$ cat src/rtl/time_keeper_set.sv
// Clock/calendar stage: 1 Hz prescaler, binary hh:mm:ss counters and a
// two-button (mode/inc) set mode with synchronized, debounced inputs.
module time_keeper_set #(
    parameter int TICK_DIV  = 100_000_000,
    parameter int DB_CYCLES = 1_000_000
) (
    input  logic       clk,
    input  logic       rst,
    input  logic       btn_mode,
    input  logic       btn_inc,
    output logic [6:0] second,
    output logic [6:0] minute,
    output logic [6:0] hour,
    output logic [1:0] set_mode,
    output logic       sec_tick
);

    localparam int PW = (TICK_DIV > 1) ? $clog2(TICK_DIV) : 1;
    localparam int DW = (DB_CYCLES > 1) ? $clog2(DB_CYCLES + 1) : 1;

    typedef enum logic [1:0] {
        RUN      = 2'b00,
        SET_HOUR = 2'b01,
        SET_MIN  = 2'b10
    } state_t;

    state_t state, state_next;

    logic [1:0]    raw;
    logic [1:0]    sync1, sync2, db_level, db_prev, press;
    logic [DW-1:0] db_cnt [2];
    logic [PW-1:0] presc;
    logic          mode_press, inc_press, tick;

    // bit 0 = mode button, bit 1 = inc button
    assign raw = {btn_inc, btn_mode};

    always_ff @(posedge clk) begin
        if (rst) begin
            sync1    <= '0;
            sync2    <= '0;
            db_level <= '0;
            db_prev  <= '0;
            press    <= '0;
            for (int unsigned i = 0; i < 2; i++) begin
                db_cnt[i] <= '0;
            end
        end else begin
            sync1   <= raw;
            sync2   <= sync1;
            db_prev <= db_level;
            press   <= db_level & ~db_prev;
            for (int unsigned i = 0; i < 2; i++) begin
                if (sync2[i] == db_level[i]) begin
                    db_cnt[i] <= '0;
                end else if (db_cnt[i] == DW'(DB_CYCLES - 1)) begin
                    db_level[i] <= sync2[i];
                    db_cnt[i]   <= '0;
                end else begin
                    db_cnt[i] <= db_cnt[i] + 1'b1;
                end
            end
        end
    end

    // A mode press in the same cycle as an inc press swallows the inc.
    assign mode_press = press[0];
    assign inc_press  = press[1] & ~press[0];
    assign tick       = (state == RUN) && (presc == PW'(TICK_DIV - 1));
    assign set_mode   = state;

    always_ff @(posedge clk) begin
        if (rst) begin
            state <= RUN;
        end else begin
            state <= state_next;
        end
    end

    always_comb begin
        state_next = state;
        if (mode_press) begin
            case (state)
                RUN:      state_next = SET_HOUR;
                SET_HOUR: state_next = SET_MIN;
                default:  state_next = RUN;
            endcase
        end
    end

    always_ff @(posedge clk) begin
        if (rst) begin
            presc    <= '0;
            second   <= '0;
            minute   <= '0;
            hour     <= '0;
            sec_tick <= 1'b0;
        end else begin
            sec_tick <= tick;
            if (state == RUN && state_next == RUN) begin
                presc <= tick ? '0 : presc + 1'b1;
            end else begin
                presc <= '0;
            end

            if (tick) begin
                if (second == 7'd59) begin
                    second <= 7'd0;
                    if (minute == 7'd59) begin
                        minute <= 7'd0;
                        hour   <= (hour == 7'd23) ? 7'd0 : hour + 1'b1;
                    end else begin
                        minute <= minute + 1'b1;
                    end
                end else begin
                    second <= second + 1'b1;
                end
            end

            if (state == SET_HOUR && inc_press) begin
                hour <= (hour == 7'd23) ? 7'd0 : hour + 1'b1;
            end

            // Leaving SET_MIN restarts the second so the next tick is a full period away.
            if (state == SET_MIN) begin
                if (mode_press) begin
                    second <= 7'd0;
                end else if (inc_press) begin
                    minute <= (minute == 7'd59) ? 7'd0 : minute + 1'b1;
                end
            end
        end
    end

endmodule
$ cat config.mk
export PLATFORM = ihp-sg13g2
export DESIGN_NAME = time_keeper_set
export DESIGN_NICKNAME = d
export VERILOG_FILES = /design/src/rtl/time_keeper_set.sv
export SDC_FILE = /design/constraint.sdc
export NUM_CORES = 1
export LEC_CHECK = 0
export BUFFER_PORTS_ARGS = -buffer_cell sg13g2_buf_2
export CELL_PAD_IN_SITES_DETAIL_PLACEMENT = 0
export CELL_PAD_IN_SITES_GLOBAL_PLACEMENT = 1
export CORE_MARGIN = 18
export CORE_UTILIZATION = 49
export DETAILED_ROUTE_END_ITERATION = 8
export GPL_TIMING_DRIVEN = 0
export PLACE_DENSITY = 0.85
export SYNTH_ARGS = -nofsm -noshare
export SYNTH_HDL_FRONTEND = slang
export SYNTH_SLANG_ARGS = --single-unit
$ cat constraint.sdc
create_clock -name clk -period 1.7 [get_ports clk]
set_input_delay 0 -clock clk [delete_from_list [all_inputs] [get_ports clk]]
set_output_delay 0 -clock clk [all_outputs]
set_load 0.05 [all_outputs]
==> qor.txt, run 1 <==
=====================================================================================
Clock-pin slew of the registers on the worst-case setup and hold paths        0.04 ns
DRT antenna net count                                                               0
Reg-to-reg startpoint                                                       presc[14]
Launch point of the worst path                                              presc[14]
Data required time of the critical path                                       1.92 ns
Largest family of logic cells by synthesized area                        simple AND/OR/NAND/NOR gates
Relative max-transition margin                                                  0.882
Half-perimeter wire length after detailed placement                           9890 um
Hold Fails Final Rpt                                                                0
Tap cells                                                                           0
Avg Inst Size Synth                                                          17.5 um2
Total of buffers placed on input and output ports                                  26
RSZ-0062 raised after global routing                                            false
Number of primary I/O pins                                                         28
Area fraction in compound gates after synthesis                                0.0332
Wire per inst                                                                 18.6 um
Largest driver fanout on the critical path                                          8
Share of synthesized area spent on multiplexers                               0.00593
Utilization of the core after routing                                           0.596
Worst-case setup margin in the final layout                                  0.142 ns
CP Data Arrival Time                                                          1.78 ns
Total routing resource utilization after global routing                        0.0614
Max-fanout violation count                                                          1
Count of endpoints failing setup in the final report                                0
Time the worst path needs with I/O delays and setup                           1.56 ns
Final cycle utilization of the critical path                                    0.916
Filler cell count in the final layout                                             962
Worst reg2reg endpoint                                                        hour[6]
Most frequent cells in the layout                                        sg13g2_dfrbpq_1, sg13g2_tiehi, sg13g2_nor2_1
Maximum number of pins on one net before global-route repair                       17
Initial core utilization                                                        0.509
R2R Setup Slk                                                                 0.14 ns
Endpoint type of the worst setup path                                            flop
Violated checks                                                          max-fanout violations
Worst slack after detailed placement                                       0.00467 ns
Sequential cell area                                                         4950 um2
Routability congestion estimate from global placement                           0.485
Number of synthesized register bits                                               101
Area of the multi-input gates                                                3860 um2
Die area                                                                    29900 um2
Leakage power figure                                                         0.500 uW
Crit path launch type                                                            flop
Number of vias per cell                                                          5.23
Pre-antenna DRT Iters                                                               4
Root buffer selected by CTS                                              sg13g2_buf_4
Run status                                                               finished with violations
Type of the worst min-delay path                                         input port to flop
Max Used Layer                                                                 Metal4
Sequential-to-total area share from yosys stat                                  0.539
Critical setup path kind                                                 flop to flop
Power density cells                                                        430 nW/um2
Source-to-sink clock delay at the later pin of the worst-skew pair            0.34 ns
TritonCTS buffer count                                                             17
Xor and xnor fraction of the mapped netlist area                                0.117
CTS Sinks                                                                         101
Total length of routed Metal4 wires                                            142 um
Fraction of layout cells with a size suffix above 1                             0.105
Number of nets in the final layout                                                690
Wire length of the first global-routing pass                                 21900 um
Violation count after the first detailed-route iteration                          168
Metal3 Routed Length                                                          5400 um
Grt ovf                                                                             0
Worst-case vdd ir drop                                                        5.68 mV
Critical path capture point                                                   hour[6]
Layout Area Growth over Synthesis                                               17.0%
Area of the placeable core                                                  18000 um2
Horizontal die dimension                                                       173 um
Worst-case clock skew                                                      0.00435 ns
DRT Wirelength                                                               13000 um
Cell Rows                                                                          35
Worst-Margin Slew                                                            0.295 ns
Area share of the leading cell type in the synthesized netlist                  0.539
Clock tree from TritonCTS                                                       built
DRT Metal2 WL                                                                 7410 um
Clock buffer depth                                                                  2
Post-synthesis cell type count                                                     34
Max-capacitance violation count                                                     0
Number of slew-limit violations in the final report                                 0
Antenna violations before repair                                                    0
Total negative slack                                                             0 ns
Die boundary height                                                            173 um
Antenna cells                                                                       0
Via count of the first global-routing pass                                       3796
Register-to-Register Path Depth                                                    10
Maximum operating frequency                                                   642 MHz
Post-synthesis cell type with the largest combined area                  sg13g2_dfrbpq_1
Simple-gate area share of the yosys netlist                                     0.263
Final routed DRC violation total                                                    0
Count of synthesis-stage warnings from yosys                                        1
H-tree depth reported by CTS                                                        4
Ranking of synthesized cells by area                                     sg13g2_dfrbpq_1, sg13g2_nor2_1, sg13g2_xnor2_1
Gate count of the mapped netlist                                                  526
Total via count after detailed routing                                           3632
Post-synth design cell area                                                  9180 um2
=====================================================================================
## synthesized netlist by cell type, drive strengths merged
master / instances
tiehi: 1
xnor2: 46
mux2: 3
inv: 20
or2: 2
nand3b: 1
dfrbpq: 101
or4: 2
nor3: 16
buf: 26
a21oi: 16
xor2: 28
nor4: 15
and3: 5
and4: 8
nand3: 26
a21o: 5
nor2: 101
nand2: 34
or3: 2
nand4: 19
nor2b: 18
and2: 10
nand2b: 11
o21ai: 10
## cell families (layout without fill, tap and decap cells)
group / Yosys count / count (layout)
AO/OA/AOI/OAI: 31 / 31
buffers and inverters: 46 / 115
AND/OR/NAND/NOR: 270 / 270
flip-flops: 101 / 101
XOR/XNOR: 74 / 74
other: 1 / 101
multiplexers: 3 / 3
## metrics by stage
step                      hold WS (ns)  area [um2]  std cells  power, uW
final                            0.193       10700        695       4630
after global routing             0.167       10700        695       4760
after CTS                        0.171       10700        695       4660
after detailed placement         0.157       10200        663       3340
after global placement           0.156       10100        652       3330
after floorplan                 0.0901        9910        626       3320
## sequential cells by signal, indices dropped and copies added (netlist names), 7 cells and up
name,count
hour,7
db_cnt,40
presc,27
second,7
minute,7
## critical path, stage by stage (launching register included)
cell             delay, ns
sg13g2_dfrbpq_1       0.21
sg13g2_nand4_1        0.12
sg13g2_buf_4          0.11
sg13g2_buf_1          0.15
sg13g2_nor2_2         0.13
sg13g2_nand3_1        0.10
sg13g2_buf_4          0.11
sg13g2_o21ai_1        0.09
sg13g2_buf_2          0.13
sg13g2_nand4_1        0.14
sg13g2_mux2_1         0.16
## layout make-up
class / count / area share
buffer: 25 / 0.0240
clock buffer: 17 / 0.0365
sequential: 101 / 0.460
multi-input combinational: 378 / 0.359
inverter: 20 / 0.0101
clock inverter: 11 / 0.00557
tie: 101 / 0.0682
timing repair buffer: 42 / 0.0363
## layer usage
layer	up-vias	GRT usage
Metal5	-	0
Metal4	0	0.000599
Metal3	37	0.0921
Metal2	1553	0.161
Metal1	2042	-
## repair_timing
| action | in CTS | in global routing |
|---|---|---|
| hold endpoints to repair | 5 | 0 |
| resized for setup | 1 | 5 |
| pin swaps | 1 | 1 |
| hold buffers | 3 | 0 |
| endpoints found under the setup margin | 16 | 35 |
| setup buffers | 1 | 1 |
| cloned | 0 | 0 |
## how the worst min path moves through the flow
stage,from,end,slack [ns],cells past startpoint
2_1_floorplan,btn_mode,sync1[0],0.09,1
3_3_place_gp,btn_inc,sync1[1],0.16,2
3_5_place_dp,btn_inc,sync1[1],0.16,2
4_1_cts,btn_mode,sync1[0],0.17,3
5_1_grt,btn_mode,sync1[0],0.17,3
6_report,btn_mode,sync1[0],0.19,3
## power by group
part	internal, uW	total (uW)	switching [uW]
clock	730	1320	589
combinational	23.9	78.1	54.1
sequential	3220	3230	5.86
total	3980	4630	649
(Power assumes the default switching activity.)
==> run 2, diff against run 1 <==
Settings changed: RECOVER_POWER set to 50.
==> run 2 against run 1 <==
Net effect: the flow still finishes with violations (max-fanout violations); count of clock-buffer cells in the layout unchanged; total power about the same; setup slack gained 0.0016 ns; hold slack about the same; critical path type unchanged; critical endpoint unchanged.
==> qor.txt, run 2 (synthesis results as in run 1) <==
=====================================================================================
Power Internal                                                                3980 uW   about the same
Number of vias per cell                                                          5.20   -0.55%
Count of endpoints failing setup in the final report                                0   unchanged
Sequential cell fraction of total power                                         0.698   about the same
R2R Setup Slk                                                                 0.14 ns   about the same
Placed Instances                                                                  663   unchanged
Worst-case clock skew                                                      0.00418 ns   -0.000171 ns
Time the worst path needs with I/O delays and setup                           1.56 ns   -0.00164 ns
CP cell instances                                                        nand4_1 -> buf_4 -> buf_1 -> nor2_2 -> nand3_1 -> buf_4 -> o21ai_1 -> buf_2 -> nand4_1 -> mux2_1
Run status                                                               finished with violations
Combinational Power Share                                                       0.017   about the same
Violation count after the first detailed-route iteration                          148   -12%
Filler cell count in the final layout                                             974   +1.2%
Register-to-Register Path Depth                                                    10   unchanged
Antenna cells                                                                       0   unchanged
Tap cells                                                                           0   unchanged
H-tree depth reported by CTS                                                        4   unchanged
DRT antenna net count                                                               0   unchanged
DRT Wirelength                                                               12900 um   -0.20%
RSZ-0062 raised after global routing                                            false
Largest registers in the final layout                                    db_cnt: 40 flops, presc: 27 flops
Clock tree from TritonCTS                                                       built
Maximum operating frequency                                                   643 MHz   +0.11%
Final cycle utilization of the critical path                                    0.915   -0.000965
Pre-antenna DRT Iters                                                               4   unchanged
Die area                                                                    29900 um2   unchanged
Data required time of the critical path                                       1.92 ns   about the same
Number of primary I/O pins                                                         28   unchanged
Largest driver fanout on the critical path                                          8   unchanged
Power density cells                                                        432 nW/um2   +0.43%
Source-to-sink clock delay at the later pin of the worst-skew pair            0.34 ns   about the same
Clock network fraction of total power                                           0.285   about the same
Area of the placeable core                                                  18000 um2   unchanged
Die boundary height                                                            173 um   unchanged
Cell Rows                                                                          35   unchanged
Grt ovf                                                                             0   unchanged
Leakage power figure                                                         0.499 uW   -0.17%
Clock buffer depth                                                                  2   unchanged
Total of buffers placed on input and output ports                                  26   unchanged
Maximum number of pins on one net before global-route repair                       17   unchanged
Total via count after detailed routing                                           3612   -0.55%
Slowest library cell on the worst path                                   sg13g2_dfrbpq_1
Most frequent cells in the layout                                        sg13g2_dfrbpq_1, sg13g2_tiehi, sg13g2_nor2_1
Hold Path Cell Cnt                                                                  3   unchanged
TritonCTS buffer count                                                             17   unchanged
Wire length of the first global-routing pass                                 21900 um   unchanged
Number of nets in the final layout                                                690   unchanged
Half-perimeter wire length after detailed placement                           9890 um   unchanged
Crit path depth                                                                    10   unchanged
CTS Sinks                                                                         101   unchanged
Via count of the first global-routing pass                                       3796   unchanged
Clock-pin slew of the registers on the worst-case setup and hold paths        0.04 ns   about the same
Crit path launch type                                                            flop
WP buf/inv                                                                          4   unchanged
Root buffer selected by CTS                                              sg13g2_buf_4
Final routed DRC violation total                                                    0   unchanged
Final Non-Filler Cells                                                            695   unchanged
Critical setup path kind                                                 flop to flop
Type of the worst min-delay path                                         input port to flop
Worst-case vdd ir drop                                                        6.99 mV   +23%
Layout Area Growth over Synthesis                                               16.5%
Fraction of layout cells with a size suffix above 1                            0.0676   -0.0374
Number of slew-limit violations in the final report                                 0   unchanged
Initial core utilization                                                        0.509   unchanged
CP Data Arrival Time                                                          1.78 ns   about the same
Max-fanout violation count                                                          1   unchanged
Routability congestion estimate from global placement                           0.485   unchanged
Wire per inst                                                                 18.6 um   -0.20%
Total negative slack                                                             0 ns   unchanged
Peak per-stage delay on the critical path                                     0.21 ns   about the same
Number of flip-flops under the largest register name                               40   unchanged
Total routing resource utilization after global routing                        0.0614   unchanged
Horizontal die dimension                                                       173 um   unchanged
Switching portion of total power                                                0.140   -0.000326
Worst slack after detailed placement                                       0.00467 ns   unchanged
Top register by number of flip-flops                                           db_cnt
Relative max-transition margin                                                  0.883   about the same
Hold Fails Final Rpt                                                                0   unchanged
Family with the most delay on the worst path                             buffers and inverters
Switching power summed over all nets                                           647 uW   -0.29%
Worst-case setup margin in the final layout                                  0.144 ns   +0.00164 ns
Max-capacitance violation count                                                     0   unchanged
Worst-Margin Slew                                                            0.294 ns   -0.00140 ns
Antenna violations before repair                                                    0   unchanged
Endpoint type of the worst setup path                                            flop
Violated checks                                                          max-fanout violations
WHS                                                                          0.192 ns   -0.000416 ns
=====================================================================================
## run 2: final cells by class
| class | count | area [um2] | area share |
|---|---|---|---|
| clock inverter | 11 | 59.9 | 0.00560 |
| multi-input combinational | 378 | 3860 | 0.361 |
| inverter | 20 | 109 | 0.0102 |
| tie | 101 | 733 | 0.0686 |
| clock buffer | 17 | 392 | 0.0367 |
| buffer | 25 | 249 | 0.0232 |
| sequential | 101 | 4950 | 0.463 |
| timing repair buffer | 42 | 347 | 0.0324 |
## run 2: what timing repair did
item,4_1_cts,5_1_grt
hold buffers,3,0
hold endpoints to repair,5,0
setup buffers,1,1
resized for setup,1,5
setup endpoints to repair,16,35
pin swaps,1,1
## run 2: worst register-to-register path: stages, from the launching register on
cell	delay [ns]
sg13g2_dfrbpq_1	0.21
sg13g2_nand4_1	0.12
sg13g2_buf_4	0.11
sg13g2_buf_1	0.15
sg13g2_nor2_2	0.13
sg13g2_nand3_1	0.10
sg13g2_buf_4	0.11
sg13g2_o21ai_1	0.09
sg13g2_buf_2	0.13
sg13g2_nand4_1	0.14
sg13g2_mux2_1	0.16
## run 2: stage by stage
stage / power [uW] / util / instance area (um2)
finish: 4620 / 0.593 / 10700
global route: 4760 / 0.593 / 10700
CTS: 4660 / 0.595 / 10700
detailed placement: 3340 / 0.567 / 10200
global placement: 3330 / 0.562 / 10100
floorplan: 3320 / - / 9910
## run 2: power groups by stage
stage | clock network [uW] | registers (uW) | logic (uW)
after floorplan | 0 | 3260 | 54.0
after global routing | 1440 | 3230 | 89.6
after CTS | 1360 | 3230 | 75.1
final | 1320 | 3230 | 77.2
after global placement | 0 | 3260 | 65.3
after detailed placement | 0 | 3260 | 70.6
## run 2: path summary, 6_finish.rpt
path | from | endpoint
worst max-delay path | presc[14] | hour[6]
worst min-delay path | btn_mode | sync1[0]
worst min register to register | db_prev[0] | press[0]
worst max register to register | presc[14] | hour[6]
## run 2: per-layer routing
metal,vias to the layer above,part of all wire,wire length [um],GRT usage
Metal5,-,0,0,0
Metal4,0,0.0075,97,0.000599
Metal3,29,0.42,5380,0.0921
Metal2,1540,0.58,7440,0.161
Metal1,2043,-,-,-
==> run 3, diff against run 2 <==
Settings changed: CORE_UTILIZATION 49 to 53, PLACE_DENSITY 0.85 to 0.91.
Clock period 1.7 ns to 2 ns, I/O delays scaled along.
==> run 3 against run 2 <==
Net effect: count of clock-buffer cells in the layout did not move; non-clock buffer count fell by 1; total power is 15% lower; global-route usage increased by 0.51 points; critical endpoint unchanged; the run still ends with max-fanout violations unresolved; sequential power down 15%; first-iteration DRC count grew 61%; combinational power fell by 18%; fmax decreased by 7.6%; wire length about the same; die area decreased by 6.0%.
==> qor.txt, run 3 (synthesis results as in run 1) <==
=====================================================================================
Max-capacitance violation count                                                     0   unchanged
Largest driver fanout on the critical path                                          8   unchanged
CP cell instances                                                        nand4_1 -> buf_4 -> buf_1 -> nor2_2 -> nand3_1 -> buf_4 -> o21ai_1 -> nand4_1 -> mux2_1
Number of nets in the final layout                                                689   -0.14%
Worst reg2reg endpoint                                                        hour[6]
Worst-case vdd ir drop                                                        2.71 mV   -61%
Start point of the worst min-delay path                                      btn_mode
Clock buffer depth                                                                  2   unchanged
DRT antenna net count                                                               0   unchanged
DRT Metal2 WL                                                                 7400 um   -0.59%
Via count of the first global-routing pass                                       3776   -0.53%
Area of the multi-input gates                                                3840 um2   -0.38%
Reg-to-reg startpoint                                                       presc[15]
Sequential cell area                                                         4950 um2   unchanged
Source-to-sink clock delay at the later pin of the worst-skew pair            0.34 ns   about the same
Worst-case clock skew                                                      0.00288 ns   -0.00130 ns
Antenna cells                                                                       0   unchanged
Register-to-Register Path Depth                                                     9   -1
Run status                                                               finished with violations
Leakage power figure                                                         0.431 uW   -14%
Total of buffers placed on input and output ports                                  26   unchanged
Area of the placeable core                                                  16800 um2   -6.6%
Top register by number of flip-flops                                           db_cnt
Worst slack after detailed placement                                         0.302 ns   +0.297 ns
Pre-antenna DRT Iters                                                               4   unchanged
Number of primary I/O pins                                                         28   unchanged
Maximum number of pins on one net before global-route repair                       17   unchanged
Number of slew-limit violations in the final report                                 0   unchanged
R2R Setup Slk                                                                 0.32 ns   +0.17 ns
H-tree depth reported by CTS                                                        4   unchanged
Hold Path Cell Cnt                                                                  3   unchanged
Number of vias per cell                                                          5.24   +0.84%
Final cycle utilization of the critical path                                    0.842   -0.0734
Filler cell count in the final layout                                             851   -13%
Tap cells                                                                           0   unchanged
Routability congestion estimate from global placement                           0.483   -0.35%
Grt ovf                                                                             0   unchanged
DRT Wirelength                                                               12900 um   about the same
Slowest library cell on the worst path                                   sg13g2_o21ai_1
Data required time of the critical path                                       2.22 ns   +0.30 ns
Initial core utilization                                                        0.545   +0.0361
Horizontal die dimension                                                       168 um   -3.0%
Cell Rows                                                                          34   -2.9%
Endpoint type of the worst setup path                                            flop
Hold worst-path end                                                          sync1[0]
Wire length of the first global-routing pass                                 22100 um   +0.99%
Die boundary height                                                            168 um   -3.0%
Metal3 Routed Length                                                          5330 um   -0.93%
Worst-Margin Slew                                                            0.390 ns   +0.0956 ns
Violation count after the first detailed-route iteration                          238   +61%
Power density cells                                                        368 nW/um2   -15%
Most frequent cells in the layout                                        sg13g2_dfrbpq_1, sg13g2_tiehi, sg13g2_nor2_1
Type of the worst min-delay path                                         input port to flop
# resized after CTS                                                                 0   -1
Clock tree from TritonCTS                                                       built
Half-perimeter wire length after detailed placement                           9830 um   -0.56%
Count of buffers added by post-CTS timing repair for setup                          0   -1
Family with the most delay on the worst path                             simple AND/OR/NAND/NOR gates
Max-fanout violation count                                                          1   unchanged
Time the worst path needs with I/O delays and setup                           1.68 ns   +0.128 ns
Number of flip-flops under the largest register name                               40   unchanged
Clock-pin slew of the registers on the worst-case setup and hold paths        0.04 ns   about the same
Layout Area Growth over Synthesis                                               15.9%
Antenna violations before repair                                                    0   unchanged
RSZ-0062 raised after global routing                                            false
Total routing resource utilization after global routing                        0.0665   +0.00511
Total via count after detailed routing                                           3637   +0.69%
WP buf/inv                                                                          3   -1
Violated checks                                                          max-fanout violations
Largest registers in the final layout                                    db_cnt: 40 flops, presc: 27 flops
Worst-case setup margin in the final layout                                  0.316 ns   +0.172 ns
Final routed DRC violation total                                                    0   unchanged
Peak per-stage delay on the critical path                                     0.27 ns   +0.06 ns
Hold Fails Final Rpt                                                                0   unchanged
Total negative slack                                                             0 ns   unchanged
Total length of routed Metal4 wires                                            192 um   +98%
Wire per inst                                                                 18.6 um   +0.16%
Relative max-transition margin                                                  0.845   -0.0381
CP Data Arrival Time                                                          1.91 ns   +0.13 ns
Fraction of layout cells with a size suffix above 1                            0.0548   -0.0129
Critical setup path kind                                                 flop to flop
CTS Sinks                                                                         101   unchanged
Count of endpoints failing setup in the final report                                0   unchanged
Crit path launch type                                                            flop
Die area                                                                    28100 um2   -6.0%
Root buffer selected by CTS                                              sg13g2_buf_4
TritonCTS buffer count                                                             17   unchanged
Maximum operating frequency                                                   594 MHz   -7.6%
=====================================================================================
-- run 3: cell count changes in the layout (fill, tap and decap cells not counted) --
cell	change
sg13g2_nor4_2	-1
sg13g2_buf_2	-6
sg13g2_buf_8	-1
sg13g2_buf_1	+6
sg13g2_nor2_1	+1
sg13g2_nor4_1	+1
sg13g2_nor2_2	-1
-- run 3: tightest hold or removal path: cells and delay by family --
| kind | cells | cell delay [ns] |
|---|---|---|
| buf+inv | 2 | 0.43 |
| simple gates | 1 | 0.06 |
-- run 3: area by class of cell --
type                       instances  share of cell area
clock buffer                      17              0.0368
multi-input combinational        378               0.361
buffer                            26              0.0225
clock inverter                    11             0.00563
inverter                          20              0.0102
timing repair buffer              40              0.0302
tie                              101              0.0689
sequential                       101               0.465
-- run 3: what timing repair did --
action	4_1_cts	5_1_grt
endpoints found under the setup margin	0	0
hold endpoints to repair	4	0
hold buffers	3	0
-- run 3: worst max path at each step --
stage	from	end	slack, ns	cells past startpoint
after floorplan	minute[0]	hour[6]	0.51	6
after global placement	presc[0]	hour[6]	0.45	8
after detailed placement	db_cnt[0][0]	db_cnt[0][14]	0.30	9
after CTS	db_cnt[0][0]	db_cnt[0][16]	0.28	9
after global routing	presc[15]	presc[15]	0.12	11
final	presc[15]	hour[6]	0.32	9
-- run 3: report_power, final --
| part | internal (uW) | total [uW] | switching, uW |
|---|---|---|---|
| Sequential | 2740 | 2740 | 4.52 |
| Clock | 620 | 1110 | 494 |
| Combinational | 17.0 | 63.0 | 45.9 |
| Total | 3380 | 3920 | 545 |
-- run 3: metrics by stage --
step,area [um2],instances,util,power [uW],hold WS [ns]
floorplan,9910,626,-,2820,0.0901
global placement,10100,652,0.602,2830,0.156
detailed placement,10200,663,0.607,2830,0.158
CTS,10700,694,0.637,3960,0.179
global route,10600,694,0.632,4040,0.174
finish,10600,694,0.632,3920,0.190
-- run 3: layer usage --
layer / global-route usage / part of all wire
Metal2: 0.179 / 0.57
Metal5: 0 / 0
Metal4: 0 / 0.015
Metal3: 0.0970 / 0.41
